### src/rtl/data_pipe_interconnect_nx.sv
// N-to-1 valid/ready stream mux feeding one downstream port through a 2-entry skid buffer.
// Define DPI_NX_LAST_EN to add s_last/m_last ports and packet-locked path switching.
module data_pipe_interconnect_nx #(
    parameter int DSIZE = 8,
    parameter int NUM   = 8,
    parameter int MODE  = 0,
    localparam int PW   = $clog2(NUM)
) (
    input  logic                 clock,
    input  logic                 rst,
    input  logic                 clk_en,
    input  logic                 vld_sw,
    input  logic [PW-1:0]        sw,
    output logic [PW-1:0]        curr_path,
    input  logic [NUM-1:0]       s_valid,
    input  logic [NUM*DSIZE-1:0] s_data,
    output logic [NUM-1:0]       s_ready,
`ifdef DPI_NX_LAST_EN
    input  logic [NUM-1:0]       s_last,
    output logic                 m_last,
`endif
    output logic                 m_valid,
    output logic [DSIZE-1:0]     m_data,
    input  logic                 m_ready,
    output logic [1:0]           occupancy
);

    localparam logic [1:0] EMPTY = 2'd0;
    localparam logic [1:0] ONE   = 2'd1;
    localparam logic [1:0] TWO   = 2'd2;

    logic [1:0]       state, state_nxt;
    logic [DSIZE-1:0] head, skid, in_data;
    logic             in_valid, in_ready, push, pop;
    logic             ready_en, switch_ok, path_chg, rr_found;
    logic [PW-1:0]    target, rr_path;
    logic [NUM-1:0]   s_ready_nxt;
    logic             locked;

    assign in_valid  = s_valid[curr_path];
    assign in_ready  = s_ready[curr_path];
    assign push      = in_valid & in_ready & clk_en;
    assign pop       = m_valid & m_ready & clk_en;
    assign ready_en  = (MODE != 0) || vld_sw;
    assign m_valid   = (state != EMPTY);
    assign m_data    = head;
    assign occupancy = state;

    always_comb begin
        in_data = '0;
        for (int k = 0; k < NUM; k++) begin
            if (PW'(k) == curr_path) in_data = s_data[k*DSIZE +: DSIZE];
        end
    end

`ifdef DPI_NX_LAST_EN
    logic head_last, skid_last, in_last;

    assign in_last = s_last[curr_path];
    assign m_last  = head_last;

    // Lock is held from the first beat of a packet until its last beat has been accepted.
    always_ff @(posedge clock or posedge rst) begin
        if (rst) begin
            locked    <= 1'b0;
            head_last <= 1'b0;
            skid_last <= 1'b0;
        end else if (clk_en) begin
            if (push) locked <= !in_last;
            case (state)
                EMPTY: if (push) head_last <= in_last;
                ONE: begin
                    if (push && pop) head_last <= in_last;
                    else if (push)   skid_last <= in_last;
                end
                TWO: if (pop) head_last <= skid_last;
                default: ;
            endcase
        end
    end
`else
    assign locked = 1'b0;
`endif

    always_comb begin
        state_nxt = state;
        case (state)
            EMPTY: if (push) state_nxt = ONE;
            ONE: begin
                if (push && !pop)      state_nxt = TWO;
                else if (pop && !push) state_nxt = EMPTY;
            end
            TWO:     if (pop) state_nxt = ONE;
            default: state_nxt = EMPTY;
        endcase
    end

    // Round-robin search starts just above the current path and wraps back onto it.
    always_comb begin
        rr_found = 1'b0;
        rr_path  = curr_path;
        for (int k = 1; k <= NUM; k++) begin
            if (!rr_found && s_valid[PW'((int'(curr_path) + k) % NUM)]) begin
                rr_found = 1'b1;
                rr_path  = PW'((int'(curr_path) + k) % NUM);
            end
        end
    end

    // A requesting round-robin channel that has not yet seen its ready keeps the grant,
    // otherwise the path would rotate forever while ready lags by a cycle.
    always_comb begin
        switch_ok = clk_en && (state_nxt == EMPTY) && !push && !locked;
        if (MODE == 0) target = (int'(sw) < NUM) ? sw : curr_path;
        else           target = (in_valid && !in_ready) ? curr_path : rr_path;
        path_chg = switch_ok && (target != curr_path);
    end

    always_comb begin
        s_ready_nxt = '0;
        if (!clk_en) begin
            s_ready_nxt = ready_en ? s_ready : '0;
        end else if (!path_chg && (state_nxt != TWO) && ready_en) begin
            s_ready_nxt[curr_path] = 1'b1;
        end
    end

    always_ff @(posedge clock or posedge rst) begin
        if (rst) begin
            state     <= EMPTY;
            head      <= '0;
            skid      <= '0;
            curr_path <= '0;
            s_ready   <= '0;
        end else begin
            s_ready <= s_ready_nxt;
            if (clk_en) begin
                state <= state_nxt;
                if (path_chg) curr_path <= target;
                case (state)
                    EMPTY: if (push) head <= in_data;
                    ONE: begin
                        if (push && pop) head <= in_data;
                        else if (push)   skid <= in_data;
                    end
                    TWO: if (pop) head <= skid;
                    default: ;
                endcase
            end
        end
    end

endmodule

### config.mk
export PLATFORM = ihp-sg13g2
export DESIGN_NAME = data_pipe_interconnect_nx
export DESIGN_NICKNAME = d
export VERILOG_FILES = /design/src/rtl/data_pipe_interconnect_nx.sv
export SDC_FILE = /design/constraint.sdc
export NUM_CORES = 1
export LEC_CHECK = 0
export BUFFER_PORTS_ARGS = -buffer_cell sg13g2_buf_2
export CORE_ASPECT_RATIO = 1.75
export CORE_MARGIN = 20
export CORE_UTILIZATION = 55
export DETAILED_ROUTE_END_ITERATION = 16
export GPL_TIMING_DRIVEN = 0
export PLACE_DENSITY_LB_ADDON = 0.08
export SLEW_MARGIN = 40
export SYNTH_ARGS = -nofsm -noshare
export SYNTH_HDL_FRONTEND = slang
export SYNTH_SLANG_ARGS = --single-unit
### constraint.sdc
create_clock -name clock -period 2.9 [get_ports clock]
set_input_delay 0.29 -clock clock [delete_from_list [all_inputs] [get_ports clock]]
set_output_delay 0.29 -clock clock [all_outputs]
set_load 0.01 [all_outputs]
==> metrics.yaml, run 1 <==
global_routing:
  grt_pass1_wl_um: 17400
  grt_max_degree: 9
  track_usage_pct: 10.5
  grt_pass1_vias: 2315
  antenna_found_initial: 0
  grt_overflow_total: 0
floorplanning:
  die_area_um2: 16100
  die_y_um: 154
  coreArea_um2: 7100
  tap-cell-count: 0
  rows: 29
  start_util_pct: 57.2
  pin_count: 102
  die_w_um: 105
timing:
  max_freq_ghz: 0.530
  tns_ns: 0
  rsz0062_at_grt: "no"
  period_minus_slack_ns: 1.89
  clock-skew-final_ns: 0.00497
  setup_viol: 0
  slew_headroom_pct: 84.9
  final_hold_viol_count: 0
  min_period_over_period_pct: 65.1
  fanout_violations: 0
  worst_pin_slew_ns: 0.379
  final-max-slew-violation-count: 0
final_layout:
  fill_cells: 324
  insertedDiodeCount: 0
  drive_above_1_share_pct: 35.2
  syn_to_final_growth_pct: 29.9
  stdcell_area_um2: 5280
  fin_cells: 369
  fin_nets: 448
run_status:
  status: "completed"
clock_tree:
  cts_resized: 0
  postCtsHoldBufs: 0
  cts_tree: "built"
  root_buffer: "buf_4"
  cts-htree-levels: 3
  clock_path_buffers: 2
  cts.sinks: 29
  cts_made_buffers: 9
  insertion_delay_ns: 0.22
  clkTransAtPathRegs_ns: 0.04
  cts_setup_buffers: 0
synth:
  ys_warn_count: 1
  synth_top_flop_cell: "dfrbpq_1"
  yosysMostFrequentCell: "mux2_1"
  syn-cell-area_um2: 4060
  synth_nets: 315
  netlist_top_cells_count: "35 x mux2_1, 29 x dfrbpq_1, 26 x nand2_1"
  ys_top_cells_by_area: "dfrbpq_1 35%, mux2_1 16%, mux4_1 10%, o21ai_1 4.9%, nand2_1 4.6%"
  synth_top_cell_by_area: "dfrbpq_1"
  synthDistinctLibCells: 32
  seq_area_frac_synth_pct: 35.0
  postSynthCellCount: 235
  avgSynthCellArea_um2: 17.3
  ys_ff_latch: 29
  synth_top_area_share_pct: 35.0
drt:
  dr.pass1.iters: 4
  wl_um: 11900
  vias: 2406
  route.detailed.drc: 0
  drtIter0Drc: 153
  avgViaCountPerCell: 6.52
  routedWlPerCell_um: 32.3
  drtAntennaViolNets: 0
setup_path:
  reg2reg_slack_ns: 1.01
  path_class: "reg -> reg"
  worstPathArrival_ns: 1.99
  required_ns: 3.00
  start_kind: "register"
  cp_max_fo: 8
  endpoint_kind: "register"
worst_hold_path:
  hp-class: "in -> reg"
placed_design:
  port_buffers: 101
  gp_congestion: 0.584
  dpl.cell_count: 357
  place_hpwl_um: 10100
  postPlaceCellArea_um2: 5130
power_and_ir_drop:
  max-vdd-ir-drop_uv: 4450
  p_per_area_nw_per_um2: 438
  leakage_nw: 153
job:
  maxCapViolCount: 0
-- routing by layer --
| layer | GRT usage [%] | wire, um | up-vias |
|---|---|---|---|
| Metal5 | 0 | 0 | - |
| Metal4 | 0.241 | 861 | 0 |
| Metal3 | 13.5 | 4350 | 143 |
| Metal2 | 30.6 | 6700 | 1105 |
| Metal1 | - | - | 1158 |
-- cells in the final DEF (no fill, tap or decap), types with 2 or more instances in the layout --
cell	n
nor2b_1	6
nand3b_1	8
nor3_1	7
a21oi_1	16
nand4_1	4
dfrbpq_1	29
inv_1	8
a221oi_1	2
mux4_1	11
buf_8	3
buf_2	108
o21ai_1	22
nor2_1	9
nand2_1	26
mux2_1	35
a22oi_1	4
xor2_1	3
buf_1	21
nand2b_1	6
buf_4	14
nor4_1	4
and2_1	7
nand3_1	6
-- state kept, by name, indices dropped and copies added, names as in the netlist --
| register | cells |
|---|---|
| curr_path | 3 |
| m_data | 8 |
| occupancy | 2 |
| s_ready | 8 |
| skid | 8 |
-- area by class of cell --
class | count | area, um2 | share of cell area, %
Timing Repair Buffer | 122 | 1070 | 20.2
Clock buffer | 9 | 131 | 2.47
Multi-Input combinational cell | 182 | 2330 | 44.1
Buffer | 16 | 252 | 4.78
Inverter | 8 | 63.5 | 1.20
Clock inverter | 3 | 16.3 | 0.309
Sequential cell | 29 | 1420 | 26.9
-- worst paths after layout --
check / startpoint / end / depth (start not counted)
setup reg to reg: curr_path[1] / m_data[6] / 8
hold reg to reg: skid[1] / skid[1] / 2
hold / removal: sw[1] / curr_path[1] / 2
max in group asynchronous: rst / m_data[1] / 4
min in group asynchronous: rst / m_data[6] / 3
setup / recovery: curr_path[1] / m_data[6] / 8
-- worst max-delay path, stage by stage, from the launching register on --
cell and delay [ns]:
dfrbpq_1 0.29, buf_16 0.12, buf_1 0.24, buf_4 0.18, buf_1 0.26, mux4_1 0.31
mux2_1 0.13, mux2_1 0.12, mux2_1 0.11
-- through the flow --
| step | hold WS [ns] | utilization [%] | setup WS [ns] | power, mW |
|---|---|---|---|---|
| floorplan | 0.261 | - | 1.71 | 1.70 |
| global placement | 0.271 | 70.1 | 1.54 | 2.00 |
| detailed placement | 0.276 | 72.3 | 1.04 | 2.08 |
| CTS | 0.276 | 74.3 | 1.03 | 2.31 |
| global route | 0.275 | 74.3 | 0.921 | 2.43 |
| finish | 0.282 | 74.3 | 1.01 | 2.31 |
-- cells by family after synthesis --
family / after synthesis / share of synthesized area, %
and+or+nand+nor: 87 / 19.3
muxes: 46 / 25.9
buffers and inverters: 24 / 7.77
DFF: 29 / 35.0
xor gates and xnor gates: 4 / 1.43
AOI/OAI and AO/OA: 45 / 10.6
-- report_power, final --
group          internal (mW)  switching (mW)
clock network          0.116           0.103
registers              0.757          0.0706
logic                  0.678           0.586
total                   1.55           0.759
Power figures use the tool's default switching activity.
==> inputs of run 2 (changes only) <==
- CORE_UTILIZATION: 55 -> 46
- clock period: 2.9 -> 1.6 ns (I/O delays scaled with it)
==> run 2 against run 1 <==
Cell count increased by 0.54%. First-iteration DRC count decreased by 22%. Flip-flop and latch count unchanged. Via count decreased by 4.5%. Core utilization decreased by 12 points. Combinational power increased by 86%. Clock skew increased by 0.0034 ns. Sequential power increased by 81%. Register-to-register slack got worse by 0.92 ns. Critical path type unchanged. Critical endpoint is now s_ready[1]. Highest routed layer is now Metal5.
==> metrics.yaml, run 2 (synthesized netlist as in run 1, its figures left out) <==
power_and_ir_drop:
  leakage_nw: 235  # +53%
  power_mw: 4.23  # +83%
  p_per_area_nw_per_um2: 792  # +81%
  max-vdd-ir-drop_uv: 16300  # +270%
worst_hold_path:
  hp-class: "in -> reg"
  whs_path_depth: 2  # unchanged
  hp-start: "sw[2]"
  hold_path_end: "curr_path[2]"
global_routing:
  grt_pass1_wl_um: 17000  # -2.3%
  track_usage_pct: 9.00  # -1.5 points
  grt_max_degree: 9  # unchanged
  grt_pass1_vias: 2260  # -2.4%
  grt_overflow_total: 0  # unchanged
  antenna_found_initial: 0  # unchanged
job:
  maxCapViolCount: 0  # unchanged
timing:
  worst_pin_slew_ns: 0.412  # +0.0334 ns
  final_hold_viol_count: 0  # unchanged
  period_minus_slack_ns: 1.51  # -0.380 ns
  slew_headroom_pct: 83.6  # -1.3 points
  clock-skew-final_ns: 0.00835  # +0.00338 ns
  final-max-slew-violation-count: 0  # unchanged
  fanout_violations: 0  # unchanged
  setup_viol: 0  # unchanged
  max_freq_ghz: 0.663  # +25%
  rsz0062_at_grt: "yes"
  min_period_over_period_pct: 94.2  # +29 points
floorplanning:
  coreArea_um2: 8530  # +20%
  pin_count: 102  # unchanged
  tap-cell-count: 0  # unchanged
  rows: 32  # +10%
  die_w_um: 111  # +5.8%
  start_util_pct: 47.6  # -9.6 points
  die_y_um: 164  # +6.9%
  die_area_um2: 18300  # +13%
drt:
  avgViaCountPerCell: 6.19  # -5.0%
  drt-metal2-wl_um: 6500  # -3.0%
  vias: 2297  # -4.5%
  routedWlPerCell_um: 31.4  # -2.6%
  drtIter0Drc: 120  # -22%
  dr.pass1.iters: 4  # unchanged
  route.detailed.drc: 0  # unchanged
  metal3_length_um: 4300  # -1.0%
  drtAntennaViolNets: 0  # unchanged
  wl_metal4_um: 857  # -0.46%
  wl_um: 11700  # -2.0%
clock_tree:
  cts.sinks: 29  # unchanged
  clock_path_buffers: 2  # unchanged
  cts-htree-levels: 3  # unchanged
  cts_made_buffers: 9  # unchanged
  cts_tree: "built"
  clkTransAtPathRegs_ns: 0.04  # about the same
  insertion_delay_ns: 0.22  # about the same
  root_buffer: "buf_4"
run_status:
  status: "completed"
final_layout:
  fin_nets: 450  # +0.45%
  drive_above_1_share_pct: 38.5  # +3.3 points
  syn_to_final_growth_pct: 31.5
  layout_common_cells: "115 x buf_2, 35 x mux2_1, 28 x dfrbpq_1, 26 x nand2_1, 22 x o21ai_1"
  insertedDiodeCount: 0  # unchanged
  multiInputGateArea_um2: 2340  # +0.31%
  stdcell_area_um2: 5350  # +1.2%
  register_area_um2: 1420  # +0.13%
  fill_cells: 453  # +40%
  layout_commonest_cell: "buf_2"
placed_design:
  place_hpwl_um: 9760  # -3.4%
  port_buffers: 101  # unchanged
  gp_congestion: 0.583  # -0.10%
  postPlaceCellArea_um2: 5140  # +0.14%
setup_path:
  startpoint: "curr_path[0]"
  cp_max_fo: 8  # unchanged
  r2r_end: "s_ready[1]"
  endpoint_kind: "register"
  rr_worst_depth: 9  # +1
  r2r-start: "curr_path[0]"
  path_class: "reg -> reg"
  worstPathArrival_ns: 1.59  # -0.40 ns
  start_kind: "register"
  required_ns: 1.68  # -1.32 ns
  reg2reg_slack_ns: 0.09  # -0.92 ns
-- run 2: stage by stage --
stage                     std cells  util [%]  worst slack (ns)  TNS, ns  hold WS [ns]
after floorplan                 235         -             0.407        0         0.261
after global routing            371      62.6           -0.0139  -0.0139         0.128
after global placement          336      58.4             0.251        0         0.271
after detailed placement        358      60.2            -0.241    -3.65         0.275
final                           371      62.6            0.0922        0         0.149
after CTS                       370      62.2            0.0308        0         0.139
-- run 2: cell type report --
class / instances / share of cell area, %
Timing Repair Buffer: 124 / 21.0
Multi-Input combinational cell: 182 / 43.7
Sequential cell: 29 / 26.6
Clock buffer: 9 / 2.44
Buffer: 16 / 4.72
Clock inverter: 3 / 0.305
Inverter: 8 / 1.19
-- run 2: how the worst max path moves through the flow --
stage                         to  slack [ns]  depth (start not counted)
finish                s_ready[1]        0.09                          9
global route          s_ready[2]       -0.01                         10
CTS                    m_data[1]        0.03                          8
detailed placement     m_data[4]       -0.24                          8
global placement    curr_path[1]        0.25                          7
floorplan              m_data[4]        0.41                          6
-- run 2: power breakdown --
group          internal, mW  switching (mW)
combinational          1.28            1.06
clock                 0.211           0.184
sequential             1.38           0.126
total                  2.86            1.37
-- run 2: timing repair --
action,in CTS,in global routing
pin swaps,0,3
setup endpoints to repair,27,17
endpoints found under the hold margin,0,0
setup buffers,0,1
gates resized for setup,10,7
hold buffers,0,0
-- run 2: per-layer routing --
metal | track usage (%) | up-vias | share of wire, %
Metal5 | 0 | - | 0.043
Metal4 | 0.0270 | 2 | 7.3
Metal3 | 11.3 | 100 | 37
Metal2 | 26.9 | 1038 | 56
Metal1 | - | 1157 | -
-- run 2: critical path, stage by stage, from the launching register on --
cell and delay [ns]:
dfrbpq_1 0.27, buf_4 0.16, buf_2 0.15, nand4_1 0.14
and4_1 0.12, buf_2 0.10, a21o_1 0.11, buf_4 0.07
buf_2 0.12, o21ai_1 0.12
==> inputs of run 3 (changes only) <==
- HOLD_SLACK_MARGIN: not set -> 0.02
- RECOVER_POWER: not set -> 50
==> run 3 against run 2 <==
Die area unchanged. Wire length increased by 0.23%. Via count increased by 0.48%. Register-to-register slack about the same. Clock power about the same. Largest cell class unchanged. Highest routed layer is now Metal4.
==> metrics.yaml, run 3 (synthesized netlist as in run 1, its figures left out) <==
timing:
  max_freq_ghz: 0.658  # -0.74%
  slew_headroom_pct: 83.7  # +0.15 points
  final-max-slew-violation-count: 0  # unchanged
  period_minus_slack_ns: 1.52  # +0.0113 ns
  setup_ws_ns: 0.0809  # -0.0113 ns
  fanout_violations: 0  # unchanged
  setup_viol: 0  # unchanged
  rsz0062_at_grt: "yes"
  worst_pin_slew_ns: 0.408  # -0.00366 ns
  tns_ns: 0  # unchanged
  min_period_over_period_pct: 94.9  # +0.70 points
  final_hold_viol_count: 0  # unchanged
  holdWs_ns: 0.151  # +0.00207 ns
  clock-skew-final_ns: 0.00784  # -0.000515 ns
power_and_ir_drop:
  power_mw: 4.20  # -0.71%
  max-vdd-ir-drop_uv: 15500  # -4.9%
  pwr-share-seq_pct: 35.6  # +0.2 points
  p_sw_mw: 1.37  # about the same
  swShare_pct: 32.6  # +0.23 points
  p_int_mw: 2.83  # -1.0%
  power_frac_clock_pct: 9.3  # about the same
  p_per_area_nw_per_um2: 792  # about the same
  leakage_nw: 234  # -0.14%
  power_frac_comb_pct: 55.0  # -0.2 points
drt:
  dr.pass1.iters: 4  # unchanged
  wl_um: 11700  # +0.23%
  drt-metal2-wl_um: 6620  # +1.9%
  route.detailed.drc: 0  # unchanged
  wl_metal4_um: 776  # -9.5%
  routedWlPerCell_um: 31.5  # +0.23%
  drtAntennaViolNets: 0  # unchanged
  avgViaCountPerCell: 6.22  # +0.48%
  dr.max_layer_used: "Metal4"
  metal3_length_um: 4290  # -0.21%
  drtIter0Drc: 121  # +0.83%
  vias: 2308  # +0.48%
clock_tree:
  cts_made_buffers: 9  # unchanged
  cts.sinks: 29  # unchanged
  cts-htree-levels: 3  # unchanged
  root_buffer: "buf_4"
  clkTransAtPathRegs_ns: 0.04  # about the same
  cts_tree: "built"
  clock_path_buffers: 2  # unchanged
  insertion_delay_ns: 0.22  # about the same
setup_path:
  cp_max_fo: 8  # unchanged
  r2r-start: "curr_path[0]"
  endpoint_kind: "register"
  worstPathArrival_ns: 1.60  # about the same
  path_class: "reg -> reg"
  required_ns: 1.68  # about the same
  start_kind: "register"
  startpoint: "curr_path[0]"
global_routing:
  grt_overflow_total: 0  # unchanged
  grt_pass1_vias: 2260  # unchanged
  antenna_found_initial: 0  # unchanged
  grt_pass1_wl_um: 17000  # unchanged
  track_usage_pct: 9.00  # unchanged
  grt_max_degree: 9  # unchanged
final_layout:
  final_util_pct: 62.2  # -0.40 points
  fill_cells: 466  # +2.9%
  register_area_um2: 1420  # unchanged
  drive_above_1_share_pct: 33.4  # -5.1 points
  stdcell_area_um2: 5310  # -0.64%
  fin_cells: 371  # unchanged
  layout_commonest_cell: "buf_2"
  layout_common_cells: "96 x buf_2, 35 x mux2_1, 31 x buf_1, 28 x dfrbpq_1, 26 x nand2_1"
  fin_nets: 450  # unchanged
  syn_to_final_growth_pct: 30.7
  multiInputGateArea_um2: 2340  # unchanged
  insertedDiodeCount: 0  # unchanged
worst_hold_path:
  hp-class: "in -> reg"
  hp-start: "sw[2]"
placed_design:
  postPlaceCellArea_um2: 5140  # unchanged
  dpl.cell_count: 358  # unchanged
  gp_congestion: 0.583  # unchanged
  place_hpwl_um: 9760  # unchanged
  port_buffers: 101  # unchanged
  dpl_worst_slack_ns: -0.241  # unchanged
job:
  maxCapViolCount: 0  # unchanged
floorplanning:
  rows: 32  # unchanged
  die_area_um2: 18300  # unchanged
  die_w_um: 111  # unchanged
  pin_count: 102  # unchanged
  coreArea_um2: 8530  # unchanged
  tap-cell-count: 0  # unchanged
  die_y_um: 164  # unchanged
  start_util_pct: 47.6  # unchanged
run_status:
  status: "completed"
-- run 3: cell count changes in the layout (fill, tap and decap cells not counted) --
cell and change:
buf_1 +19, buf_2 -19
-- run 3: area by class of cell --
class                   instances  area share, %
multi-input cells             182           44.0
clock inverters                 3          0.307
repair buffers                124           20.5
plain buffers                  16           4.75
clock buffers                   9           2.46
inverters                       8           1.20
flip-flops and latches         29           26.8
-- run 3: layer usage --
layer / track usage (%) / vias to the layer above
Metal1: - / 1158
Metal2: 26.9 / 1043
Metal3: 11.3 / 107
Metal4: 0.0270 / 0
Metal5: 0 / -
-- run 3: worst max-delay path, stage by stage, from the launching register on --
cell and delay [ns]:
dfrbpq_1 0.28, buf_4 0.16, buf_2 0.15, nand4_1 0.15, and4_1 0.12, buf_2 0.10, a21o_1 0.11, buf_4 0.07
buf_2 0.12, o21ai_1 0.12
-- run 3: repair_timing --
item / CTS / global route
endpoints found under the setup margin: 27 / 17
pin swaps: 0 / 3
resized for setup: 10 / 7
setup buffers: 0 / 1
hold buffers: 0 / 0
-- run 3: power groups by stage --
stage	sequential, mW	combinational [mW]	clock (mW)
final	1.50	2.31	0.392
after global routing	1.52	2.49	0.430
after CTS	1.50	2.30	0.403
after detailed placement	1.51	2.27	0
after global placement	1.52	2.13	0
after floorplan	1.53	1.56	0
-- run 3: worst paths after layout --
| path | depth (start not counted) | endpoint | slack, ns |
|---|---|---|---|
| setup / recovery | 9 | s_ready[1] | 0.08 |
| hold / removal | 2 | curr_path[2] | 0.15 |
| setup reg to reg | 9 | s_ready[1] | 0.08 |
| hold reg to reg | 2 | skid[1] | 0.29 |
| max in group asynchronous | 5 | m_data[7] | 0.74 |
| min in group asynchronous | 3 | skid[6] | 0.31 |
